**config.mk**
```make
export PLATFORM = ihp-sg13g2
export DESIGN_NAME = memory_arbiter
export DESIGN_NICKNAME = d
export VERILOG_FILES = /design/src/rtl/memory_arbiter.sv
export SDC_FILE = /design/constraint.sdc
export NUM_CORES = 1
export LEC_CHECK = 0
export ABC_AREA = 1
export BUFFER_PORTS_ARGS = -buffer_cell sg13g2_buf_1
export CORE_UTILIZATION = 35
export CTS_CLUSTER_SIZE = 4
export DETAILED_ROUTE_END_ITERATION = 10
export HOLD_SLACK_MARGIN = 0.12
export SYNTH_ARGS = -nofsm -noshare
export SYNTH_HDL_FRONTEND = slang
export SYNTH_SLANG_ARGS = --single-unit
```
**constraint.sdc**
```tcl
create_clock -name clk -period 1.1 [get_ports clk]
set_input_delay 0.055 -clock clk [delete_from_list [all_inputs] [get_ports clk]]
set_output_delay 0.055 -clock clk [all_outputs]
set_load 0.05 [all_outputs]
```
**src/rtl/memory_arbiter.sv**
```systemverilog
// ---------------------------------------------------------------------------
// memory_arbiter
//
// Shares one memory port between an instruction-fetch port (if_*) and a
// data port (dm_*). One transaction is in flight at a time. A grant in IDLE
// registers the request onto mem_* and the FSM waits in BUSY_IF / BUSY_DM
// for mem_ready. Completion produces a one-cycle ack on the granted port in
// the following cycle. A transaction that sees no mem_ready for TIMEOUT
// BUSY cycles is aborted with ack + err and zero read data.
//
// Arbitration:
//   default                     : data port wins simultaneous requests.
//   MEM_ARB_ROUND_ROBIN_EN      : simultaneous requests go to the port that
//                                 was not granted last (last grant resets
//                                 to IF, so DM wins the first tie).
//
// Handshake: a requester raises x_req and holds it, with its address/data
// stable, until it sees x_ack high at a rising edge. x_ack is a one-cycle
// pulse and x_rdata is valid in that cycle and held until the port's next
// completion. On the memory side, mem_req and all mem_* outputs stay
// constant from the grant until the cycle after mem_ready (or timeout).
//
// Ports:
//   clk, rst                 clock, synchronous active-high reset
//   if_req/if_addr           fetch request and byte address
//   if_rdata/if_ack          fetch data and completion pulse
//   dm_req/dm_we/dm_addr/
//   dm_wdata/dm_be           data-port request, store flag, address, data,
//                            byte enables
//   dm_rdata/dm_ack          load data and completion pulse
//   mem_req/mem_we/mem_addr/
//   mem_wdata/mem_be         shared memory request
//   mem_rdata/mem_ready      memory read data and completion strobe
//   err                      pulses with the ack of a timed-out transaction
//   stall_if/stall_mem       pipeline stall requests
//   dbg_state                current FSM state (0 IDLE, 1 BUSY_IF, 2 BUSY_DM)
// ---------------------------------------------------------------------------
module memory_arbiter #(
  parameter int unsigned TIMEOUT = 64
) (
  input  logic        clk,
  input  logic        rst,
  input  logic        if_req,
  input  logic [31:0] if_addr,
  output logic [31:0] if_rdata,
  output logic        if_ack,
  input  logic        dm_req,
  input  logic        dm_we,
  input  logic [31:0] dm_addr,
  input  logic [31:0] dm_wdata,
  input  logic [3:0]  dm_be,
  output logic [31:0] dm_rdata,
  output logic        dm_ack,
  output logic        mem_req,
  output logic        mem_we,
  output logic [31:0] mem_addr,
  output logic [31:0] mem_wdata,
  output logic [3:0]  mem_be,
  input  logic [31:0] mem_rdata,
  input  logic        mem_ready,
  output logic        err,
  output logic        stall_if,
  output logic        stall_mem,
  output logic [1:0]  dbg_state
);

  typedef enum logic [1:0] {
    S_IDLE    = 2'd0,
    S_BUSY_IF = 2'd1,
    S_BUSY_DM = 2'd2
  } state_t;

  // The abort fires on the BUSY cycle whose count equals TIMEOUT-1, so the
  // transaction has spent exactly TIMEOUT cycles in BUSY when it is dropped.
  localparam logic [7:0] CNT_LAST = 8'(TIMEOUT - 1);

  state_t      state_q, state_d;
  logic        mem_req_q, mem_req_d;
  logic        mem_we_q, mem_we_d;
  logic [31:0] mem_addr_q, mem_addr_d;
  logic [31:0] mem_wdata_q, mem_wdata_d;
  logic [3:0]  mem_be_q, mem_be_d;
  logic [31:0] if_rdata_q, if_rdata_d;
  logic [31:0] dm_rdata_q, dm_rdata_d;
  logic        if_ack_q, if_ack_d;
  logic        dm_ack_q, dm_ack_d;
  logic        err_q, err_d;
  logic [7:0]  cnt_q, cnt_d;

  logic        elig_if, elig_dm;
  logic        grant_if, grant_dm;

  // A port whose ack is high this cycle is still holding a request that has
  // already been served; masking it prevents a duplicate grant and lets the
  // other port take the slot back-to-back.
  assign elig_if = if_req & ~if_ack_q;
  assign elig_dm = dm_req & ~dm_ack_q;

`ifdef MEM_ARB_ROUND_ROBIN_EN
  localparam logic GRANT_IF = 1'b0;
  localparam logic GRANT_DM = 1'b1;

  logic last_grant_q, last_grant_d;

  assign grant_dm = elig_dm & (~elig_if | (last_grant_q == GRANT_IF));
`else
  assign grant_dm = elig_dm;
`endif
  assign grant_if = elig_if & ~grant_dm;

  // Next-state and registered-output logic
  always_comb begin
    state_d     = state_q;
    mem_req_d   = mem_req_q;
    mem_we_d    = mem_we_q;
    mem_addr_d  = mem_addr_q;
    mem_wdata_d = mem_wdata_q;
    mem_be_d    = mem_be_q;
    if_rdata_d  = if_rdata_q;
    dm_rdata_d  = dm_rdata_q;
    if_ack_d    = 1'b0;
    dm_ack_d    = 1'b0;
    err_d       = 1'b0;
    cnt_d       = cnt_q;
`ifdef MEM_ARB_ROUND_ROBIN_EN
    last_grant_d = last_grant_q;
`endif

    case (state_q)
      S_IDLE: begin
        // mem_ready is deliberately not looked at here.
        if (grant_dm) begin
          state_d     = S_BUSY_DM;
          mem_req_d   = 1'b1;
          mem_we_d    = dm_we;
          mem_addr_d  = dm_addr;
          mem_wdata_d = dm_wdata;
          mem_be_d    = dm_be;
          cnt_d       = 8'd0;
`ifdef MEM_ARB_ROUND_ROBIN_EN
          last_grant_d = GRANT_DM;
`endif
        end else if (grant_if) begin
          state_d     = S_BUSY_IF;
          mem_req_d   = 1'b1;
          mem_we_d    = 1'b0;
          mem_addr_d  = if_addr;
          mem_wdata_d = 32'd0;
          mem_be_d    = 4'hF;
          cnt_d       = 8'd0;
`ifdef MEM_ARB_ROUND_ROBIN_EN
          last_grant_d = GRANT_IF;
`endif
        end
      end

      S_BUSY_IF, S_BUSY_DM: begin
        if (mem_ready || (cnt_q == CNT_LAST)) begin
          // Normal completion takes precedence over a timeout on the same
          // cycle; err marks the abort case only.
          state_d   = S_IDLE;
          mem_req_d = 1'b0;
          mem_we_d  = 1'b0;
          cnt_d     = 8'd0;
          err_d     = ~mem_ready;
          if (state_q == S_BUSY_IF) begin
            if_ack_d   = 1'b1;
            if_rdata_d = mem_ready ? mem_rdata : 32'd0;
          end else begin
            dm_ack_d = 1'b1;
            if (!mem_ready) begin
              dm_rdata_d = 32'd0;
            end else if (!mem_we_q) begin
              // Stores leave the previous load data visible.
              dm_rdata_d = mem_rdata;
            end
          end
        end else begin
          cnt_d = cnt_q + 8'd1;
        end
      end

      default: begin
        state_d   = S_IDLE;
        mem_req_d = 1'b0;
        mem_we_d  = 1'b0;
        cnt_d     = 8'd0;
      end
    endcase
  end

  always_ff @(posedge clk) begin
    if (rst) begin
      state_q     <= S_IDLE;
      mem_req_q   <= 1'b0;
      mem_we_q    <= 1'b0;
      mem_addr_q  <= 32'd0;
      mem_wdata_q <= 32'd0;
      mem_be_q    <= 4'd0;
      if_rdata_q  <= 32'd0;
      dm_rdata_q  <= 32'd0;
      if_ack_q    <= 1'b0;
      dm_ack_q    <= 1'b0;
      err_q       <= 1'b0;
      cnt_q       <= 8'd0;
`ifdef MEM_ARB_ROUND_ROBIN_EN
      last_grant_q <= GRANT_IF;
`endif
    end else begin
      state_q     <= state_d;
      mem_req_q   <= mem_req_d;
      mem_we_q    <= mem_we_d;
      mem_addr_q  <= mem_addr_d;
      mem_wdata_q <= mem_wdata_d;
      mem_be_q    <= mem_be_d;
      if_rdata_q  <= if_rdata_d;
      dm_rdata_q  <= dm_rdata_d;
      if_ack_q    <= if_ack_d;
      dm_ack_q    <= dm_ack_d;
      err_q       <= err_d;
      cnt_q       <= cnt_d;
`ifdef MEM_ARB_ROUND_ROBIN_EN
      last_grant_q <= last_grant_d;
`endif
    end
  end

  assign mem_req   = mem_req_q;
  assign mem_we    = mem_we_q;
  assign mem_addr  = mem_addr_q;
  assign mem_wdata = mem_wdata_q;
  assign mem_be    = mem_be_q;
  assign if_rdata  = if_rdata_q;
  assign dm_rdata  = dm_rdata_q;
  assign if_ack    = if_ack_q;
  assign dm_ack    = dm_ack_q;
  assign err       = err_q;
  assign dbg_state = state_q;

  assign stall_if  = if_req & ~if_ack_q;
  assign stall_mem = dm_req & ~dm_ack_q;

endmodule

```
==> key figures, run 1 <==
Status
  • Status: finished, violations left
  • Failing checks: fanout limit, setup timing

GRT
  • Most Used Layer, Global Route: Metal2
  • First-pass GRT wire length: 54390 µm
  • Grt ovf: 0
  • Vias in the first global route: 7823
  • Total track usage: 9.154%
  • Initial antenna violation count: 0
  • GR Layer Usage Metal2: 21.48%
  • Largest net degree at the start of global routing: 17
  • GRT Metal4 Usage: 0.4254%
  • Global Route Metal3 Usage: 15.30%

Critical path
  • Worst path cell trace: inv_1 > nand2_2 > nand2b_1 > nand2_2 > buf_8 > buf_16 > buf_16 > o21ai_1 > a21oi_1
  • R2r setup slk: -50 ps
  • Endpoint class of the critical path: register
  • Startpoint types: register
  • Critical path class: reg2reg
  • Slowest-stage cell, CP: dfrbpq_2
  • CP endpoint: mem_addr[25]$_SDFFE_PP0P_
  • R2r worst-path depth: 9
  • Crit path buffers/inverters: 4
  • R2R Path Start: dbg_state[1]$_SDFFE_PP0P_
  • R2r endpoint: mem_addr[25]$_SDFFE_PP0P_
  • Crit path from: dbg_state[1]$_SDFFE_PP0P_
  • Worst path arrival time: 1370 ps
  • CP delay by family, top: simple AND/OR/NAND/NOR gates
  • WP depth: 9
  • Crit path max fanout: 8
  • Crit-path max cell delay: 190 ps
  • WP data required: 1320 ps

Place
  • I/O Buffers: 278
  • Placed Cells: 1241
  • GP Congestion: 0.6055
  • Dpl ws: -73.37 ps
  • HPWL after DPL: 25870 µm

Clock network
  • Clk slew on worst S/H paths: 30 ps
  • CTS Sinks: 147
  • CTS Buf Count: 49
  • CTS tree: done
  • CTS max path bufs: 3
  • Clock latency on the worst-skew pair: 370 ps
  • H-tree level count: 5
  • CTS root buf: buf_8

Routing
  • Metal4 wire len: 1504 µm
  • Final wirelength: 37890 µm
  • DR DRC count: 0
  • Pre-antenna DRT Iters: 4
  • Vias per cell: 5.078
  • Routed WL per cell: 25.99 µm
  • Vias: 7403
  • Starting DRC count in detailed routing: 382
  • Antenna Violating Nets Remaining: 0
  • Metal3 wire length: 17330 µm
  • Wl on Metal2: 19040 µm

Final layout
  • Area growth syn-to-layout: 60.36%
  • Fillers: 1884
  • Ant. Diodes: 0
  • Final layout net count: 1585
  • Share of cells above drive strength 1: 18.86%
  • Post-route insts no fill: 1458
  • Util after Layout: 57.76%

STA
  • Maximum clock rate: 872.8 MHz
  • Max-fanout violation count: 1
  • Pins Over Slew Limit: 0
  • Final setup margin: -45.78 ps
  • Slew @ Worst Pin: 277.3 ps
  • Worst rel slew slack: 88.94%
  • Clock skew: 8.568 ps
  • RSZ-0062 raised after global routing: true
  • Final min period: 1146 ps
  • Fin. Hold Viols: 0
  • Final TNS setup: -45.78 ps
  • Fin crit share: 104.2%
  • Final setup violation count: 1

Die
  • Die area: 0.05243 mm²
  • Die Wd: 229.0 µm
  • Num rows: 50
  • Die Span Y: 229.0 µm
  • Initial core utilization: 36.02%
  • Core outline area: 0.03656 mm²
  • # IOs: 279
  • Tapcells: 0

Synth
  • Avg Inst Size Synth: 17.30 µm²
  • Synth Instances: 761
  • Synthesis Warnings: 1
  • Synth area leaders: dfrbpq_1 (55%), a21oi_1 (9.6%), nand2_1 (5.3%), nor2_2 (4.1%), nor3_2 (3.7%)
  • Post-synth top area share: 54.68%
  • Post-Syn Area: 0.01317 mm²
  • Sequential-to-total area share from yosys stat: 54.68%
  • Leading area contributor after synthesis: dfrbpq_1
  • #FFs+latches synth: 147
  • Count of cell types in the netlist: 26

Power
  • Pwr dens: 810.5 mW/mm²
  • Worst vdd ir: 22490 µV
  • Leak: 1.150 µW

Min path
  • Hold Path Class: in2reg

Run
  • Max cap viols: 0
==> worst register-to-register path: cells and delay by family (launching register included) <==
kind / cells / stage delay (ps)
DFF: 1 / 190
AOI/OAI and AO/OA: 2 / 220
and+or+nand+nor: 3 / 300
buffers and inverters: 4 / 300
==> per-layer routing <==
layer	vias to the layer above	share of wire, %
Metal1	3856	-
Metal2	3356	50
Metal3	187	46
Metal4	4	4.0
Metal5	-	0.034
==> worst min-delay path by stage <==
| stage | start | to | slack [ps] | depth (start not counted) |
|---|---|---|---|---|
| floorplan | dm_be[0] | mem_be[0]$_SDFFE_PP0P_ | 150 | 2 |
| global placement | dm_be[2] | mem_be[2]$_SDFFE_PP0P_ | 210 | 3 |
| detailed placement | dm_be[0] | mem_be[0]$_SDFFE_PP0P_ | 220 | 3 |
| CTS | if_req | mem_we$_SDFFE_PP0P_ | 150 | 6 |
| global route | dm_req | mem_wdata[19]$_SDFFE_PP0P_ | 140 | 8 |
| finish | dm_req | mem_wdata[17]$_SDFFE_PP0P_ | 130 | 8 |
==> what timing repair did <==
item / CTS / global route
resized for setup: 8 / 61
setup buffers: 4 / 17
setup endpoints to repair: 10 / 102
pin swaps: 1 / 11
hold buffers: 137 / 0
hold endpoints to repair: 146 / 0
==> sequential cells by signal (all words and copies together) (netlist names), 2 cells and up <==
register and flops:
cnt_q 8, dbg_state 2, dm_rdata 32, if_rdata 32, mem_addr 32, mem_be 4
mem_wdata 32
==> cell type report <==
class / count / area [µm²] / share of cell area [%]
clock buffer: 49 / 1504 / 7.123
clock inverter: 13 / 70.76 / 0.3351
inverter: 34 / 219.5 / 1.040
multi-input combinational: 520 / 5015 / 23.75
sequential: 147 / 7209 / 34.14
tie: 147 / 1067 / 5.052
timing repair buffer: 548 / 6033 / 28.57
==> logic make-up after synthesis <==
family / share of synthesized area [%]
AOI/OAI and AO/OA: 12.12
xor gates and xnor gates: 0.4409
buffers and inverters: 7.495
DFF: 54.68
other: 0.05511
and+or+nand+nor: 25.20
==> stage by stage <==
| stage | power (µW) | hold WS, ps | area (µm²) |
|---|---|---|---|
| after floorplan | 9619 | 154.5 | 14240 |
| after global placement | 10300 | 215.0 | 16710 |
| after detailed placement | 10320 | 219.8 | 16720 |
| after CTS | 16960 | 146.2 | 20600 |
| after global routing | 17700 | 142.8 | 21120 |
| final | 17120 | 132.5 | 21120 |
==> where the power goes <==
part	internal, µW	switching (µW)	total (µW)
combinational	1130	1740	2870
sequential	7790	174	7970
clock	4340	1930	6280
==> layout by cell type (no fill, tap or decap), drive strengths merged <==
cell type,netlist,routed
dlygate4sd3,0,137
o21ai,36,36
nand3,37,37
nor3,35,35
buf,59,460
xor2,2,2
dfrbpq,147,147
nand4,2,2
xnor2,2,2
inv,34,47
nand3b,1,1
nor2b,50,50
tiehi,1,147
a21oi,140,140
nand2b,20,20
nor2,62,62
nand2,133,133
==> cells in the mapped netlist, drive strengths merged <==
master / count
xnor2: 2
inv: 34
nand4: 2
xor2: 2
nor2b: 50
buf: 59
nor3: 35
tiehi: 1
a21oi: 140
nand2: 133
nand3b: 1
nand2b: 20
nor2: 62
o21ai: 36
dfrbpq: 147
nand3: 37
Note: power is estimated with default switching activity, not from simulation.
==> run 2: changes to the inputs <==
SKIP_LAST_GASP = 1   (was not set)
==> key figures, run 2 (synthesis results as in run 1) <==
GRT
  • Initial antenna violation count: 0 (unchanged)
  • Vias in the first global route: 7841 (+0.23%)
  • Total track usage: 9.209% (+0.056 points)
  • Grt ovf: 0 (unchanged)
  • Largest net degree at the start of global routing: 17 (unchanged)
  • First-pass GRT wire length: 54810 µm (+0.78%)

Final layout
  • Util after Layout: 57.56% (-0.20 points)
  • Commonest non-fill, non-tap cell in the layout: buf_1
  • Area growth syn-to-layout: 59.81%
  • Most frequent cells in the layout: buf_1 (335), tiehi (147), dfrbpq_1 (143), a21oi_1 (138), dlygate4sd3_1 (137)
  • Ant. Diodes: 0 (unchanged)
  • Fin area: 0.02105 mm² (-0.34%)
  • Fillers: 1892 (+0.42%)
  • Share of cells above drive strength 1: 18.44% (-0.42 points)
  • Final layout net count: 1586 (+0.063%)

Critical path
  • Endpoint class of the critical path: register
  • Startpoint types: register
  • Crit path max fanout: 8 (unchanged)
  • Worst path arrival time: 1330 ps (-40 ps)
  • Critical path class: reg2reg
  • Slowest-stage cell, CP: dfrbpq_2
  • WP data required: 1330 ps (about the same)
  • Crit-path max cell delay: 190 ps (about the same)
  • Worst path cell trace: inv_1 > nand2_2 > nand2b_1 > nand2_2 > buf_8 > buf_16 > buf_16 > o21ai_1 > a21oi_1

Die
  • Die Wd: 229.0 µm (unchanged)
  • Initial core utilization: 36.02% (unchanged)
  • Num rows: 50 (unchanged)
  • # IOs: 279 (unchanged)
  • Die Span Y: 229.0 µm (unchanged)
  • Die area: 0.05243 mm² (unchanged)
  • Tapcells: 0 (unchanged)
  • Core outline area: 0.03656 mm² (unchanged)

STA
  • RSZ-0062 raised after global routing: true
  • Maximum clock rate: 907.4 MHz (+4.0%)
  • Fin crit share: 100.2% (-4.0 points)
  • Max-fanout violation count: 1 (unchanged)
  • Fin Hold WS: 135.6 ps (+3.126 ps)
  • Final TNS setup: -2.017 ps (+43.76 ps)
  • Slew @ Worst Pin: 275.7 ps (-1.614 ps)
  • Final setup violation count: 1 (unchanged)
  • Worst rel slew slack: 89.01% (about the same)
  • Final setup margin: -2.017 ps (+43.76 ps)
  • Final min period: 1102 ps (-43.76 ps)
  • Clock skew: 9.276 ps (+0.7080 ps)
  • Pins Over Slew Limit: 0 (unchanged)
  • Fin. Hold Viols: 0 (unchanged)

Power
  • Total power: 17070 µW (-0.25%)
  • Leak: 1.153 µW (+0.27%)
  • Worst vdd ir: 22630 µV (+0.63%)
  • Pwr dens: 811.3 mW/mm² (about the same)

Routing
  • Vias per cell: 5.103 (+0.51%)
  • Wl on Metal2: 19040 µm (about the same)
  • Starting DRC count in detailed routing: 383 (+0.26%)
  • Metal4 wire len: 1446 µm (-3.9%)
  • Final wirelength: 37800 µm (-0.22%)
  • Antenna Violating Nets Remaining: 0 (unchanged)
  • Pre-antenna DRT Iters: 5 (+1)
  • Metal3 wire length: 17320 µm (about the same)
  • Vias: 7446 (+0.58%)
  • DR DRC count: 0 (unchanged)
  • Routed WL per cell: 25.91 µm (-0.29%)

Status
  • Failing checks: fanout limit, setup timing
  • Status: finished, violations left

Clock network
  • CTS max path bufs: 3 (unchanged)
  • Clk slew on worst S/H paths: 30 ps (about the same)
  • CTS tree: done
  • H-tree level count: 5 (unchanged)
  • Clock latency on the worst-skew pair: 370 ps (about the same)
  • CTS root buf: buf_8
  • CTS Buf Count: 49 (unchanged)
  • CTS Sinks: 147 (unchanged)

Run
  • Max cap viols: 0 (unchanged)

Min path
  • Hold Path Class: in2reg

Place
  • I/O Buffers: 278 (unchanged)
  • Cell Area, Placed: 0.01672 mm² (unchanged)
  • HPWL after DPL: 25870 µm (unchanged)
  • GP Congestion: 0.6055 (unchanged)
## run 2: cell types whose count changed in the layout (fill, tap and decap cells not counted)
cell / before / now
a21oi_2: 5 / 2
buf_2: 36 / 37
buf_1: 331 / 335
a21oi_1: 135 / 138
buf_8: 53 / 49
## run 2: power breakdown
group	internal [µW]	total (µW)	switching, µW
Combinational	1090	2820	1730
Sequential	7790	7970	174
Clock	4340	6290	1940
## run 2: metal layers
layer | global-route usage [%] | up-vias | share of wire (%)
Metal1 | - | 3857 | -
Metal4 | 0.3003 | 0 | 3.8
Metal5 | 0 | - | 0
Metal2 | 21.75 | 3393 | 50
Metal3 | 15.39 | 196 | 46
## run 2: worst paths after layout
| kind | startpoint | slack, ps | cells after the start | end |
|---|---|---|---|---|
| worst max-delay path | dbg_state[1]$_SDFFE_PP0P_ | -2 | 9 | mem_addr[25]$_SDFFE_PP0P_ |
| worst min-delay path | dm_req | 140 | 8 | mem_wdata[17]$_SDFFE_PP0P_ |
| worst max register to register | dbg_state[1]$_SDFFE_PP0P_ | -2 | 9 | mem_addr[25]$_SDFFE_PP0P_ |
| worst min register to register | mem_req$_SDFFE_PP0P_ | 290 | 2 | mem_req$_SDFFE_PP0P_ |
## run 2: critical path: cells and delay by family (launching register included)
family	cells	cell delay [ps]
buffers and inverters	4	290
DFF	1	190
and+or+nand+nor	3	300
AOI/OAI and AO/OA	2	190
## run 2: per-stage QoR
step           worst slack [ps]  std cells
5_1_grt                  -76.58       1459
3_5_place_dp             -73.37       1241
3_3_place_gp              16.64       1240
6_report                 -2.017       1459
2_1_floorplan             3.463        907
4_1_cts                  -21.40       1444
## run 2: final cells by class
class                      instances  area [µm²]  area share, %
clock buffer                      49        1504          7.147
timing repair buffer             549        5977          28.40
sequential                       147        7209          34.25
clock inverter                    13       70.76         0.3362
inverter                          34       219.5          1.043
tie                              147        1067          5.069
multi-input combinational        520        4999          23.75
## run 2: repair_timing
item                                   4_1_cts  5_1_grt
endpoints found under the hold margin      146        0
setup buffers                                4       18
pin swaps                                    1       10
setup endpoints to repair                   10      102
gates resized for setup                      7       51
hold buffers                               137        0
==> run 3: changes to the inputs <==
SLEW_MARGIN = 20   (was not set)
TNS_END_PERCENT = 10   (was not set)
==> key figures, run 3 (synthesis results as in run 1) <==
Critical path
  • Slowest-stage cell, CP: dfrbpq_1
  • Endpoint class of the critical path: register
  • Worst path cell trace: nand3_1 > nor2_2 > nand2_2 > nand2_2 > nand2_2 > buf_8 > buf_2 > buf_8 > nor2_1 > nor3_1
  • Startpoint types: register
  • Crit-path max cell delay: 180 ps (about the same)
  • Most Frequent Cell on Critical Path: nand2_2
  • CP delay by family, top: simple AND/OR/NAND/NOR gates
  • Critical path class: reg2reg
  • Crit path max fanout: 8 (unchanged)
  • Worst path arrival time: 1330 ps (about the same)
  • Crit path buffers/inverters: 3 (-1)
  • WP data required: 1350 ps (+20 ps)

STA
  • Pins Over Slew Limit: 0 (unchanged)
  • Max-fanout violation count: 1 (unchanged)
  • Fin crit share: 98.46% (-1.7 points)
  • RSZ-0062 raised after global routing: true
  • Final min period: 1083 ps (-18.95 ps)
  • Worst rel slew slack: 88.94% (about the same)
  • Final TNS setup: 0 ps (+2.017 ps)
  • Clock skew: 9.045 ps (-0.2307 ps)
  • Maximum clock rate: 923.3 MHz (+1.7%)
  • Fin. Hold Viols: 0 (unchanged)
  • Final setup violation count: 0 (-1)
  • Slew @ Worst Pin: 277.3 ps (+1.585 ps)

Routing
  • Vias: 7300 (-2.0%)
  • Pre-antenna DRT Iters: 4 (-1)
  • Antenna Violating Nets Remaining: 0 (unchanged)
  • Vias per cell: 5.021 (-1.6%)
  • Final wirelength: 36510 µm (-3.4%)
  • Starting DRC count in detailed routing: 388 (+1.3%)
  • DR DRC count: 0 (unchanged)
  • Routed WL per cell: 25.11 µm (-3.1%)

Power
  • Worst vdd ir: 22450 µV (-0.80%)
  • Leak: 1.157 µW (+0.36%)
  • Pwr dens: 813.7 mW/mm² (+0.30%)

Die
  • Die Span Y: 229.0 µm (unchanged)
  • Num rows: 50 (unchanged)
  • Die Wd: 229.0 µm (unchanged)
  • Initial core utilization: 36.02% (unchanged)
  • Tapcells: 0 (unchanged)
  • Core outline area: 0.03656 mm² (unchanged)
  • # IOs: 279 (unchanged)
  • Die area: 0.05243 mm² (unchanged)

Place
  • I/O Buffers: 278 (unchanged)
  • Placed Cells: 1241 (unchanged)
  • HPWL after DPL: 25870 µm (unchanged)
  • GP Congestion: 0.6055 (unchanged)

Clock network
  • H-tree level count: 5 (unchanged)
  • CTS root buf: buf_8
  • CTS tree: done
  • Clock latency on the worst-skew pair: 370 ps (about the same)
  • CTS Buf Count: 49 (unchanged)
  • Clk slew on worst S/H paths: 30 ps (about the same)
  • CTS Sinks: 147 (unchanged)
  • CTS max path bufs: 3 (unchanged)

Final layout
  • Ant. Diodes: 0 (unchanged)
  • Post-route insts no fill: 1454 (-0.34%)
  • Most frequent cells in the layout: buf_1 (335), tiehi (147), dfrbpq_1 (143), a21oi_1 (139), dlygate4sd3_1 (137)
  • Share of cells above drive strength 1: 18.09% (-0.35 points)
  • Util after Layout: 57.02% (-0.55 points)
  • Commonest non-fill, non-tap cell in the layout: buf_1
  • Final layout net count: 1581 (-0.32%)
  • Area growth syn-to-layout: 58.29%

Run
  • Max cap viols: 0 (unchanged)

GRT
  • Vias in the first global route: 7841 (unchanged)
  • Total track usage: 9.181% (-0.028 points)
  • Grt ovf: 0 (unchanged)
  • First-pass GRT wire length: 54660 µm (-0.28%)
  • Initial antenna violation count: 0 (unchanged)
  • Largest net degree at the start of global routing: 17 (unchanged)

Min path
  • Hold Path Class: in2reg

Status
  • Status: finished, violations left
  • Failing checks: fanout limit
-- run 3: final cells by class --
class                   instances  area [µm²]
clock buffers                  49        1504
inverters                      34       219.5
clock inverters                13       70.76
fillers                      1924       15710
flip-flops and latches        147        7209
tie cells                     147        1067
multi-input cells             520        4993
repair buffers                544        5782
-- run 3: final timing paths --
kind	from	endpoint	slack, ps	cells past startpoint
hold reg to reg	mem_req$_SDFFE_PP0P_	mem_req$_SDFFE_PP0P_	290	2
hold / removal	dm_req	mem_wdata[17]$_SDFFE_PP0P_	130	8
setup / recovery	cnt_q[2]$_SDFFE_PP0P_	dm_rdata[0]$_SDFFE_PP0P_	20	10
setup reg to reg	cnt_q[2]$_SDFFE_PP0P_	dm_rdata[0]$_SDFFE_PP0P_	20	10
-- run 3: per-stage QoR --
| stage | cell area (µm²) | hold WS, ps | setup slack [ps] | power, µW |
|---|---|---|---|---|
| final | 20850 | 132.2 | 16.93 | 16960 |
| after global routing | 20850 | 141.6 | -76.66 | 17560 |
| after CTS | 20580 | 146.2 | -21.40 | 16960 |
| after detailed placement | 16720 | 219.8 | -73.37 | 10320 |
| after global placement | 16710 | 215.0 | 16.64 | 10300 |
| after floorplan | 14240 | 154.5 | 3.463 | 9619 |
-- run 3: what timing repair did --
| item | in CTS | in global routing |
|---|---|---|
| resized for setup | 6 | 36 |
| setup buffers | 4 | 13 |
| pin swaps | 1 | 9 |
| hold buffers | 137 | 0 |
| endpoints found under the hold margin | 146 | 0 |
| endpoints found under the setup margin | 10 | 102 |
-- run 3: worst reg2reg max path, stage delays in order, from the launching register on --
cell	delay, ps
dfrbpq_1	180
nand3_1	120
nor2_2	100
nand2_2	60
nand2_2	50
nand2_2	70
buf_8	110
buf_2	90
buf_8	90
nor2_1	60
nor3_1	40
-- run 3: layer usage --
layer	up-vias	wire length, µm	GRT usage [%]
Metal5	-	0	0
Metal2	3318	18380	21.62
Metal1	3849	-	-
Metal3	133	17140	15.39
Metal4	0	994	0.3003
-- run 3: power breakdown --
| part | switching [µW] | total, µW | internal, µW |
|---|---|---|---|
| registers | 172 | 7970 | 7790 |
| clock network | 1920 | 6270 | 4340 |
| logic | 1690 | 2730 | 1030 |
